File: config.mk
export PLATFORM = ihp-sg13g2
export DESIGN_NAME = timer_arbiter
export DESIGN_NICKNAME = d
export VERILOG_FILES = /design/src/rtl/timer_arbiter.sv
export SDC_FILE = /design/constraint.sdc
export NUM_CORES = 1
export LEC_CHECK = 0
export BUFFER_PORTS_ARGS = -buffer_cell sg13g2_buf_2
export CELL_PAD_IN_SITES_DETAIL_PLACEMENT = 1
export CELL_PAD_IN_SITES_GLOBAL_PLACEMENT = 1
export CORE_UTILIZATION = 30
export CTS_CLUSTER_DIAMETER = 150
export CTS_CLUSTER_SIZE = 6
export DETAILED_ROUTE_END_ITERATION = 10
export PLACE_DENSITY_LB_ADDON = 0.1
export SYNTH_ARGS = -nofsm -noshare
export SYNTH_HDL_FRONTEND = slang
export SYNTH_SLANG_ARGS = --single-unit
File: constraint.sdc
create_clock -name clk -period 1.9 [get_ports clk]
set_input_delay 0.19 -clock clk [delete_from_list [all_inputs] [get_ports clk]]
set_output_delay 0.19 -clock clk [all_outputs]
set_load 0.005 [all_outputs]
File: src/rtl/timer_arbiter.sv
// timer_arbiter: round-robin sharing of one external timer among N_REQ requesters.
// Each grant loads the timer, runs it to timeout (or until the owner withdraws) and pulses done.
module timer_arbiter #(
    parameter int N_REQ = 4,
    parameter int WIDTH = 32
) (
    input  logic                   clk,
    input  logic                   rst,
    input  logic [N_REQ-1:0]       req,
    input  logic [N_REQ*WIDTH-1:0] req_load,
    output logic [N_REQ-1:0]       grant,
    output logic [N_REQ-1:0]       done,
    output logic                   busy,
    output logic                   timer_enable,
    output logic [WIDTH-1:0]       timer_load,
    input  logic                   timer_timeout
);
    localparam int IW = N_REQ > 1 ? $clog2(N_REQ) : 1;
    typedef enum logic [1:0] {IDLE, LOAD, RUN, DONE} state_t;
    state_t state_q, state_d;
    logic [IW-1:0] owner_q, owner_d, last_q, last_d, pick, cand;
    logic [WIDTH-1:0] load_q, load_d;
    logic found;
    // First requester after last_q, wrapping, wins
    always_comb begin
        pick = last_q;
        cand = '0;
        found = 1'b0;
        for (int i = 1; i <= N_REQ; i++) begin
            cand = IW'((int'(last_q) + i) % N_REQ);
            if (!found && req[cand]) begin
                pick = cand;
                found = 1'b1;
            end
        end
    end
    always_comb begin
        state_d = state_q;
        owner_d = owner_q;
        last_d = last_q;
        load_d = load_q;
        case (state_q)
            IDLE: if (found) begin
                state_d = LOAD;
                owner_d = pick;
                load_d = req_load[int'(pick)*WIDTH +: WIDTH];
            end
            LOAD: state_d = RUN;
            // Withdrawal beats a coincident timeout
            RUN: if (!req[owner_q]) begin
                state_d = IDLE;
                last_d = owner_q;
            end else if (timer_timeout) begin
                state_d = DONE;
            end
            DONE: begin
                state_d = IDLE;
                last_d = owner_q;
            end
            default: state_d = IDLE;
        endcase
    end
    always_ff @(posedge clk or posedge rst) begin
        if (rst) begin
            state_q <= IDLE;
            owner_q <= '0;
            last_q <= IW'(N_REQ - 1);
            load_q <= '0;
        end else begin
            state_q <= state_d;
            owner_q <= owner_d;
            last_q <= last_d;
            load_q <= load_d;
        end
    end
    assign busy = state_q != IDLE;
    assign timer_enable = state_q == RUN;
    assign timer_load = load_q;
    assign grant = busy ? N_REQ'(1) << owner_q : '0;
    assign done = state_q == DONE ? grant : '0;
endmodule

Word-level counts from Yosys, hierarchy flattened
Index checks and enable logic that the tools add are counted.
{ "classes": {"n_addsub": 4, "n_reduce_logical": 12, "n_div": 0, "shifts": 2, "bitwise_logic": 0, "n_mux": 26, "order_cmp": 5, "eq_ne": 6, "multipliers": 0} }
{ "op_table": {"columns": ["cell", "count"], "rows": [
  ["$shiftx A128 B8 Y32", 1],
  ["$mux W2", 8],
  ["$lt A2 B3 Y1 const B", 5],
  ["$bmux W1 S2", 5],
  ["$mux W1", 9],
  ["$mux W4", 2],
  ["$pmux W2 S4", 1],
  ["$reduce_and A2 Y1", 3],
  ["$add A2 B1 Y2 const B", 2],
  ["$add A2 B2 Y2 const B", 2],
  ["$eq A2 B2 Y1 const B", 2],
  ["$ne A2 B2 Y1 const B", 2],
  ["$pmux W2 S2", 1],
  ["$reduce_bool A2 Y1", 2],
  ["$shl A1 B2 Y4 const A", 1],
  ["$logic_and A1 B1 Y1", 3],
  ["$logic_not A1 Y1", 3],
  ["$ne A3 B3 Y1 const B", 1],
  ["$eq A2 B1 Y1 const B", 1],
  ["$logic_not A2 Y1", 1]
]} }
{ "totals": {"latch_bits": 0, "wordCells": 59, "n_memories": 0, "regBits": 38, "mem_bits_ro": 0, "mem_bits_rw": 0, "in_bits": 135, "out_inout_bits": 42} }

Longest topological paths before layout
Gate-level depths: netlist (run 1).
{ "depth": {"depth_word": 15, "depth_mapped": 10, "depth_no_buf": 6} }

Least setup slack after synthesis (run 1)
No wires, ideal clock.
{ "synth_timing": {"path_kind": "in2reg", "from": "input req[2]", "to": "register load_q[10] (netlist: timer_load[10])", "t_arrival_ns": 0.995, "setup_ns": 0.133, "path_buffers": 5, "required_time_ns": 1.767, "cell_stages": 10, "slack_ns": 0.772, "cell_sequence": "buf_8 nor2b_1 buf_2 or3_1 buf_4 a21oi_2 buf_8 buf_8 or3_1 nand4_1"} }
{ "synth_via": {"elab_chain_len": 13, "elab_cells_between_ends": 24, "cone_classes": "shift (1); mux (16); reduce/logical (7)"} }
{ "synth_rtl": {"columns": ["item", "line_no", "text"], "rows": [
  ["start, declared", "9", "input logic [N_REQ-1:0] req,"],
  ["$bmux W1 S2", "31", "if (!found && req[cand]) begin"],
  ["$mux W1 (not written as such)", "31", null],
  ["$mux W1", "31", null],
  ["$logic_not A1 Y1", "31", null],
  ["$logic_and A1 B1 Y1", "31", null],
  ["$mux W1", "31", null],
  ["$logic_not A1 Y1", "31", null],
  ["$logic_and A1 B1 Y1", "31", null],
  ["$mux W1", "31", null],
  ["$logic_not A1 Y1", "31", null],
  ["$logic_and A1 B1 Y1", "31", null],
  ["$mux W2 / $mux W1 (equally long branches)", "31", null],
  ["$shiftx A128 B8 Y32 / $reduce_and A2 Y1 (equally long branches)", null, null],
  ["end signal, assigned", "73", "load_q <= load_d;"],
  ["end, declared", "22", "logic [WIDTH-1:0] load_q, load_d;"]
]} }
Several ways; a longest one is shown, not always the timed one. The select of a mux whose other input is x is not followed.
A chain may end at the register's enable or synchronous reset.

Worst setup path in the final report (run 1)
{ "layout_timing": {"from": "register last_q[0]", "to": "register load_q[17] (netlist: timer_load[17])"} }
{ "layout_via": {"elab_chain_len": 14, "elab_cells_between_ends": 28, "cone_classes": "add/sub (4); shift (1); mux (16); reduce/logical (7)"} }
{ "layout_rtl": {"columns": ["item", "line_no", "text"], "rows": [
  ["start, declared", "21", "logic [IW-1:0] owner_q, owner_d, last_q, last_d, pick, cand;"],
  ["start signal, assigned", "67", "last_q <= IW'(N_REQ - 1);"],
  ["start signal, assigned", "72", "last_q <= last_d;"],
  ["$add A2 B1 Y2", "30", "cand = IW'((int'(last_q) + i) % N_REQ);"],
  ["$bmux W1 S2", "31", null],
  ["$mux W1 (not written as such)", "31", null],
  ["$mux W1", "31", null],
  ["$logic_not A1 Y1", "31", null],
  ["$logic_and A1 B1 Y1", "31", null],
  ["$mux W1", "31", null],
  ["$logic_not A1 Y1", "31", null],
  ["$logic_and A1 B1 Y1", "31", null],
  ["$mux W1", "31", null],
  ["$logic_not A1 Y1", "31", null],
  ["$logic_and A1 B1 Y1", "31", null],
  ["$mux W2 / $mux W1 (equally long branches)", "31", null],
  ["$shiftx A128 B8 Y32 / $reduce_and A2 Y1 (equally long branches)", null, null]
]} }
Several ways; a longest one is shown, not always the timed one. The select of a mux whose other input is x is not followed.

==> results of run 1 <==
-- metal layers --
layer	wire [um]	vias up
Metal2	13700	2426
Metal5	0	-
Metal1	-	2620
Metal3	12400	94
Metal4	565	0
-- metrics by stage --
stage	std cells	total power, W	worst slack (ns)
6_report	830	0.00533	0.325
5_1_grt	830	0.00577	0.171
4_1_cts	830	0.00536	0.301
3_5_place_dp	819	0.00475	0.156
3_3_place_gp	819	0.00468	0.241
2_1_floorplan	615	0.00384	0.772
-- state kept, by name (all words and copies together), names as in the netlist --
register / flops
last_q: 2
owner_q: 2
state_q: 2
timer_load: 32
-- layout by cell type (no fill, tap or decap) --
cell type / instances
or3_1: 36
nor4_2: 1
buf_4: 3
nor2b_1: 35
or2_1: 1
mux4_1: 1
nand4_1: 64
a21oi_2: 2
dfrbpq_1: 38
and2_1: 36
nand2b_1: 2
nor3_1: 2
nand2_2: 1
buf_8: 10
inv_1: 8
buf_1: 92
nand3b_1: 32
nand2_1: 101
nand3_1: 33
buf_2: 184
nor2_1: 12
and3_1: 1
a21oi_1: 35
nor2_2: 1
mux2_1: 1
o21ai_1: 98
-- cell usage after synthesis, types with 6 or more instances --
master / n
buf_2: 22
or3_1: 36
dfrbpq_1: 38
nand4_1: 64
o21ai_1: 98
nand3b_1: 32
a21oi_1: 35
buf_1: 34
buf_4: 6
inv_1: 6
and2_1: 36
nand3_1: 33
nand2_1: 101
nor2_1: 12
nor2b_1: 35
buf_8: 14
-- power breakdown --
group          total (W)  switching, W  internal [W]
Combinational    0.00292       0.00177       0.00114
Clock           0.000593      0.000242      0.000351
Sequential       0.00182      0.000171       0.00165
-- critical path: stages, from the launching register on --
cell and delay (ns):
dfrbpq_1 0.20, and2_1 0.16, or3_1 0.28, a21oi_2 0.11, buf_4 0.15, buf_1 0.11, buf_1 0.16, or3_1 0.13
nand4_1 0.12
-- area by class of cell --
cell class                 instances  area share [%]
clock buffer                       9            2.30
clock inverter                     2           0.118
sequential                        38            20.1
inverter                           6           0.353
timing repair buffer             280            26.0
multi-input combinational        495            51.1
-- cells by family (layout without fill, tap and decap cells) --
family | count (synthesis) | in the layout | share of synthesized area (%)
buffers and inverters | 82 | 297 | 12.0
AO/OA/AOI/OAI | 135 | 135 | 16.5
flip-flops | 38 | 38 | 24.9
multiplexers | 2 | 2 | 0.752
AND/OR/NAND/NOR | 358 | 358 | 45.8
-- worst paths after layout --
kind / start / endpoint / slack, ns
setup / recovery: last_q[0] / timer_load[17] / 0.32
hold / removal: timer_timeout / state_q[0] / 0.20
setup reg to reg: last_q[0] / timer_load[17] / 0.32
hold reg to reg: state_q[0] / state_q[0] / 0.30
max in group asynchronous: rst / timer_load[1] / 1.16
min in group asynchronous: rst / timer_load[4] / 0.44
==> run_results.csv, run 1 <==
group,metric,value,unit
status,outcome,"completed",
logic_synthesis,synth_seq_area_share,24.9,%
sta,skew,0.00543,ns
clock_network,hold_buffers,0,
logic_synthesis,synthesis.area,7480,um2
sta,holdWs,0.199,ns
finish,regArea,1860,um2
sta,rsz0062_at_grt,"no",
critical_path,path_class,"flip-flop to flip-flop",
clock_network,cts_max_level,3,
clock_network,cts_root_buf,"buf_8",
die,nWellTaps,0,
pwr,p_leak,901,nW
routing,vias,5140,
critical_path,rr_worst_depth,8,
clock_network,clk_latency,0.19,ns
global_route,grtUsagemetal2,22.8,%
routing,wire_per_inst,32.2,um
clock_network,cts_made_buffers,9,
logic_synthesis,syn_avg_cell_area,12.2,um2
placement,port_buffers,176,
worst_hold_path,hp-class,"input port to flip-flop",
finish,multi_input_comb_area,4720,um2
routing,via_per_inst,6.19,
sta,setup_viol,0,
critical_path,crit_arrival,1.61,ns
placement,dpl-instance-area,9020,um2
global_route,grt.total_usage,9.50,%
clock_network,cts_tree,"built",
die,ios,177,
sta,slew_headroom,89.5,%
finish,post-route-util,37.9,%
die,core-area,24400,um2
die,initial_core_util,30.6,%
clock_network,cts_resized,0,
logic_synthesis,synthCells,615,
global_route,top_usage_layer,"Metal2",
sta,fin_crit,1.58,ns
critical_path,required,1.94,ns
die,die_x,193,um
sta,fin_crit_sh,82.9,%
sta,hold_viol_final,0,
pwr,irDropWorstVdd,7660,uV
sta,fmax,635,MHz
routing,first_iter_violations,328,
sta,finalMaxSlewViolations,0,
sta,worstMarginPinSlew,0.264,ns
routing,ant_nets,0,
global_route,grt_use_metal3,15.8,%
logic_synthesis,yosysUniqueCellTypes,26,
die,die_h,193,um
finish,drive_above_1_share,24.3,%
critical_path,endpoint_kind,"flip-flop",
clock_network,path_clk_slew,0.03,ns
sta,tns,0,ns
logic_synthesis,synth_top_area_share,24.9,%
finish,nets,965,
worst_hold_path,hold_depth,3,
die,dieArea,37200,um2
placement,globalplace.congestion,0.541,
routing,wl,26700,um
finish,syn_to_final_growth,23.6,%
finish,fillers,1940,
clock_network,clock-sinks,38,
placement,hpwl,22500,um
finish,num_antenna_cells,0,
logic_synthesis,ys.flop_type,"dfrbpq_1",
global_route,grt_pass1_vias,5526,
finish,fin_area,9240,um2
die,placementRows,41,
run,cap_violations,0,
global_route,antenna_found_initial,0,
clock_network,cts_buffer_depth,2,
routing,drcViolationCount,0,
logic_synthesis,synth_fp_nets,750,
routing,first_pass_iters,4,
pwr,power.density,577,nW/um2
logic_synthesis,synth_area_leaders,"dfrbpq_1 (25%), o21ai_1 (12%), nand2_1 (9.8%)",
critical_path,crit_fanout,8,
sta,drv_fanout,0,
logic_synthesis,ys_seq_elements,38,
clock_network,postCtsSetupBuffers,0,
global_route,grt_pass1_wl,39400,um
global_route,grt_max_degree,9,
logic_synthesis,synth_warnings,1,
global_route,grt_use_metal4,0.0240,%
logic_synthesis,yosysTopAreaCell,"dfrbpq_1",
critical_path,cp-start-kind,"flip-flop",
global_route,grt_overflow,0,
(Power assumes the default switching activity.)
==> inputs of run 2 (changes only) <==
- clock period: 1.9 -> 1.35 ns (I/O delays scaled with it)
==> run_results.csv, run 2 (synthesized netlist as in run 1, its figures left out) <==
group,metric,value,unit
critical_path,r2r_slack,0.07,ns
finish,layout_common_cells,"buf_2 (199), nand2_1 (101), o21ai_1 (98)",
sta,finalMaxSlewViolations,0,
clock_network,cts_root_buf,"buf_8",
die,ios,177,
global_route,grt_max_degree,9,
placement,port_buffers,176,
pwr,seq_power_share,31.3,%
status,outcome,"completed",
critical_path,cp-start-kind,"flip-flop",
pwr,power.density,836,nW/um2
global_route,top_usage_layer,"Metal2",
pwr,p_switching,0.00319,W
sta,fin_crit_sh,94.9,%
pwr,p_leak,883,nW
global_route,grt_use_metal4,0.156,%
clock_network,cts_tree,"built",
placement,globalplace.congestion,0.532,
clock_network,cts_buffer_depth,2,
critical_path,rr_worst_depth,7,
clock_network,path_clk_slew,0.03,ns
pwr,power,0.00818,W
pwr,clockPowerShare,10.4,%
critical_path,rr_startpoint,"last_q[0]",
die,core-area,24400,um2
routing,wl,27200,um
run,cap_violations,0,
die,die_x,193,um
critical_path,path_class,"flip-flop to flip-flop",
sta,fmax,781,MHz
clock_network,clock-sinks,38,
critical_path,crit_arrival,1.33,ns
die,initial_core_util,30.6,%
placement,hpwl,22900,um
global_route,grt.total_usage,9.49,%
die,dieArea,37200,um2
pwr,p_sw_share,39.0,%
worst_hold_path,hold_depth,3,
critical_path,crit_fanout,7,
routing,drcViolationCount,0,
sta,rsz0062_at_grt,"yes",
sta,fin_crit,1.28,ns
finish,drive_above_1_share,29.3,%
critical_path,endpoint_kind,"flip-flop",
sta,holdWs,0.150,ns
finish,num_antenna_cells,0,
clock_network,clk_latency,0.17,ns
global_route,grt_pass1_vias,5566,
worst_hold_path,hp-class,"input port to flip-flop",
global_route,grt_overflow,0,
critical_path,required,1.40,ns
routing,ant_nets,0,
sta,drv_fanout,0,
finish,largest_register_ffs,32,
global_route,grtUsagemetal2,23.7,%
sta,hold_viol_final,0,
die,nWellTaps,0,
sta,skew,0.00375,ns
clock_network,cts_max_level,3,
pwr,irDropWorstVdd,7750,uV
worst_hold_path,min_to,"state_q[0]",
pwr,power.internal,0.00499,W
routing,wire_per_inst,32.0,um
routing,vias,5256,
global_route,grt_use_metal3,15.0,%
critical_path,crit-reg2reg-capture,"timer_load[26]",
sta,setup_viol,0,
die,die_h,193,um
worst_hold_path,min-delay-start,"timer_timeout",
finish,syn_to_final_growth,30.9,%
routing,via_per_inst,6.18,
finish,nets,986,
sta,slew_headroom,89.7,%
routing,first_iter_violations,277,
clock_network,cts_made_buffers,9,
sta,worstMarginPinSlew,0.258,ns
routing,first_pass_iters,5,
die,placementRows,41,
pwr,power.share.combinational,58.3,%
global_route,grt_pass1_wl,40000,um
finish,layout_commonest_cell,"buf_2",
global_route,antenna_found_initial,0,
## run 2: layout make-up
| class | count | area, um2 |
|---|---|---|
| Timing Repair Buffer | 301 | 2950 |
| Multi-Input combinational cell | 495 | 4720 |
| Clock inverter | 2 | 10.9 |
| Fill cell | 1901 | 14600 |
| Inverter | 6 | 32.7 |
| Sequential cell | 38 | 1860 |
| Clock buffer | 9 | 212 |
## run 2: timing repair
item / CTS / global route
gates resized for setup: 0 / 17
hold buffers: 0 / 0
setup endpoints to repair: 0 / 29
setup buffers: 0 / 3
## run 2: routing by layer
layer   vias to the layer above  routed length [um]
Metal1                     2662                   -
Metal2                     2492               14700
Metal5                        -                   0
Metal4                        0                 502
Metal3                      102               12100
## run 2: how the worst max path moves through the flow
stage          startpoint             end  cells past startpoint
6_report        last_q[0]  timer_load[26]                      7
3_5_place_dp       req[2]  timer_load[16]                      8
2_1_floorplan   last_q[0]  timer_load[10]                      9
5_1_grt         last_q[0]  timer_load[24]                      8
4_1_cts         last_q[0]  timer_load[13]                      7
3_3_place_gp       req[2]  timer_load[16]                      8
## run 2: worst max-delay path, cell delays in order (launching register included)
cell and delay (ns):
dfrbpq_1 0.20, and2_1 0.13, or3_1 0.20, a21oi_2 0.11, buf_4 0.15, buf_1 0.12, nand4_1 0.16, nand4_1 0.08
## run 2: metrics by stage
step	cells	setup slack [ns]	utilization (%)	area, um2	TNS, ns
after floorplan	615	0.233	-	7480	0
after global placement	837	0.0153	38.9	9480	0
after detailed placement	837	-0.00555	38.9	9480	-0.00555
after CTS	848	0.0179	39.8	9710	0
after global routing	851	-0.0162	40.1	9790	-0.0384
final	851	0.0692	40.1	9790	0
## run 2: power groups by stage
stage                     logic (W)  registers, W  clock network, W
after floorplan             0.00292       0.00249                 0
after global placement      0.00452       0.00257                 0
after detailed placement    0.00467       0.00258                 0
after CTS                   0.00469       0.00257          0.000880
after global routing        0.00526       0.00262          0.000930
final                       0.00477       0.00256          0.000853
==> inputs of run 3 (changes only) <==
- REMOVE_ABC_BUFFERS: not set -> 1
==> run_results.csv, run 3 (synthesized netlist as in run 1, its figures left out) <==
group,metric,value,unit
pwr,power.share.combinational,57.9,%
die,dieArea,37200,um2
sta,fin_crit,1.30,ns
sta,worst_slack,0.0536,ns
die,ios,177,
routing,wl,26500,um
critical_path,rr_startpoint,"last_q[0]",
worst_hold_path,hold_depth,3,
worst_hold_path,min-delay-start,"timer_timeout",
placement,globalplace.congestion,0.545,
critical_path,max_stage_delay,0.20,ns
finish,layout_common_cells,"buf_2 (203), nand2_1 (101), o21ai_1 (98)",
pwr,power,0.00813,W
pwr,seq_power_share,31.5,%
pwr,clockPowerShare,10.6,%
finish,fillers,1879,
run,cap_violations,0,
finish,multi_input_comb_area,4730,um2
global_route,grt_overflow,0,
global_route,antenna_found_initial,0,
finish,num_antenna_cells,0,
sta,worstMarginPinSlew,0.369,ns
finish,layout_commonest_cell,"buf_2",
sta,hold_viol_final,0,
routing,via_per_inst,6.09,
critical_path,required,1.41,ns
clock_network,clock-sinks,38,
finish,nets,976,
clock_network,path_clk_slew,0.03,ns
sta,fin_crit_sh,96.0,%
clock_network,hold_buffers,0,
die,die_x,193,um
sta,fmax,771,MHz
critical_path,endpoint_kind,"flip-flop",
clock_network,cts_root_buf,"buf_8",
placement,post-place-ws,-0.00847,ns
critical_path,path_cells,"and2_1 > or3_1 > buf_1 > a21oi_2 > buf_8 > buf_2 > buf_8 > nand4_1 > nand4_1",
routing,wire_per_inst,31.5,um
die,nWellTaps,0,
pwr,power.internal,0.00495,W
routing,drcViolationCount,0,
global_route,grt_max_degree,9,
placement,port_buffers,176,
critical_path,crit_arrival,1.35,ns
pwr,irDropWorstVdd,13300,uV
sta,slew_headroom,85.3,%
routing,vias,5120,
finish,regArea,1860,um2
clock_network,cts_tree,"built",
clock_network,cts_made_buffers,9,
finish,drive_above_1_share,29.3,%
die,die_h,193,um
sta,finalMaxSlewViolations,0,
clock_network,cts_max_level,3,
die,placementRows,41,
pwr,p_leak,897,nW
critical_path,path_class,"flip-flop to flip-flop",
finish,largest_register_ffs,32,
sta,drv_fanout,0,
critical_path,cp-start-kind,"flip-flop",
pwr,power.density,841,nW/um2
routing,first_pass_iters,4,
finish,syn_to_final_growth,29.2,%
critical_path,crit-reg2reg-capture,"timer_load[31]",
routing,first_iter_violations,217,
placement,hpwl,22200,um
sta,setup_viol,0,
critical_path,crit_buf_inv,4,
routing,ant_nets,0,
critical_path,r2r_slack,0.05,ns
critical_path,cp_slowest_cell,"dfrbpq_1",
critical_path,path_delay_family,"simple AND/OR/NAND/NOR gates",
worst_hold_path,hp-class,"input port to flip-flop",
status,outcome,"completed",
worst_hold_path,min_to,"state_q[0]",
global_route,grt.total_usage,9.42,%
sta,skew,0.00369,ns
die,initial_core_util,30.6,%
global_route,grt_pass1_vias,5415,
pwr,p_sw_share,39.1,%
pwr,p_switching,0.00317,W
clock_network,clk_latency,0.18,ns
die,core-area,24400,um2
global_route,grt_pass1_wl,39800,um
critical_path,rr_worst_depth,9,
clock_network,cts_buffer_depth,2,
critical_path,crit_fanout,8,
-- run 3: per-stage QoR --
stage | hold WS [ns] | utilization [%] | std cells | TNS (ns) | cell area (um2)
after CTS | 0.138 | 39.2 | 839 | 0 | 9560
after global routing | 0.137 | 39.6 | 841 | -0.0464 | 9660
after detailed placement | 0.314 | 38.3 | 828 | -0.0218 | 9340
after global placement | 0.298 | 38.3 | 828 | 0 | 9340
after floorplan | 0.252 | - | 539 | -35.07 | 6610
final | 0.155 | 39.6 | 841 | 0 | 9660
-- run 3: worst register-to-register path, stage delays in order (launching register included) --
cell	delay (ns)
dfrbpq_1	0.20
and2_1	0.11
or3_1	0.17
buf_1	0.09
a21oi_2	0.08
buf_8	0.10
buf_2	0.13
buf_8	0.10
nand4_1	0.12
nand4_1	0.07
-- run 3: power by group through the flow --
stage	clock network, W	registers (W)	logic [W]
after global placement	0	0.00256	0.00444
after CTS	0.000876	0.00256	0.00458
after detailed placement	0	0.00257	0.00457
final	0.000862	0.00256	0.00471
after global routing	0.000932	0.00261	0.00520
after floorplan	0	0.00261	0.00210
-- run 3: worst max path at each step --
| stage | slack, ns | end | startpoint | depth (start not counted) |
|---|---|---|---|---|
| final | 0.05 | timer_load[31] | last_q[0] | 9 |
| after global routing | -0.02 | timer_load[2] | last_q[0] | 9 |
| after CTS | 0.001 | timer_load[10] | last_q[0] | 7 |
| after detailed placement | -0.008 | timer_load[17] | req[3] | 8 |
| after global placement | 0.05 | timer_load[2] | req[1] | 8 |
| after floorplan | -1.06 | timer_load[0] | req[1] | 5 |
-- run 3: final cells by class --
type / instances / area share [%]
flip-flops and latches: 38 / 19.3
clock inverters: 2 / 0.113
clock buffers: 9 / 2.20
repair buffers: 291 / 29.1
multi-input cells: 495 / 48.9
inverters: 6 / 0.338
-- run 3: what timing repair did --
item	4_1_cts	5_1_grt
setup endpoints to repair	1	32
setup buffers	0	2
pin swaps	1	5
resized for setup	0	22
-- run 3: routing by layer --
metal   GRT usage (%)  vias up  wire (um)
Metal2           24.1     2398      14400
Metal3           14.6       80      11600
Metal4              0        0        462
Metal1              -     2642          -
Metal5              0        -          0
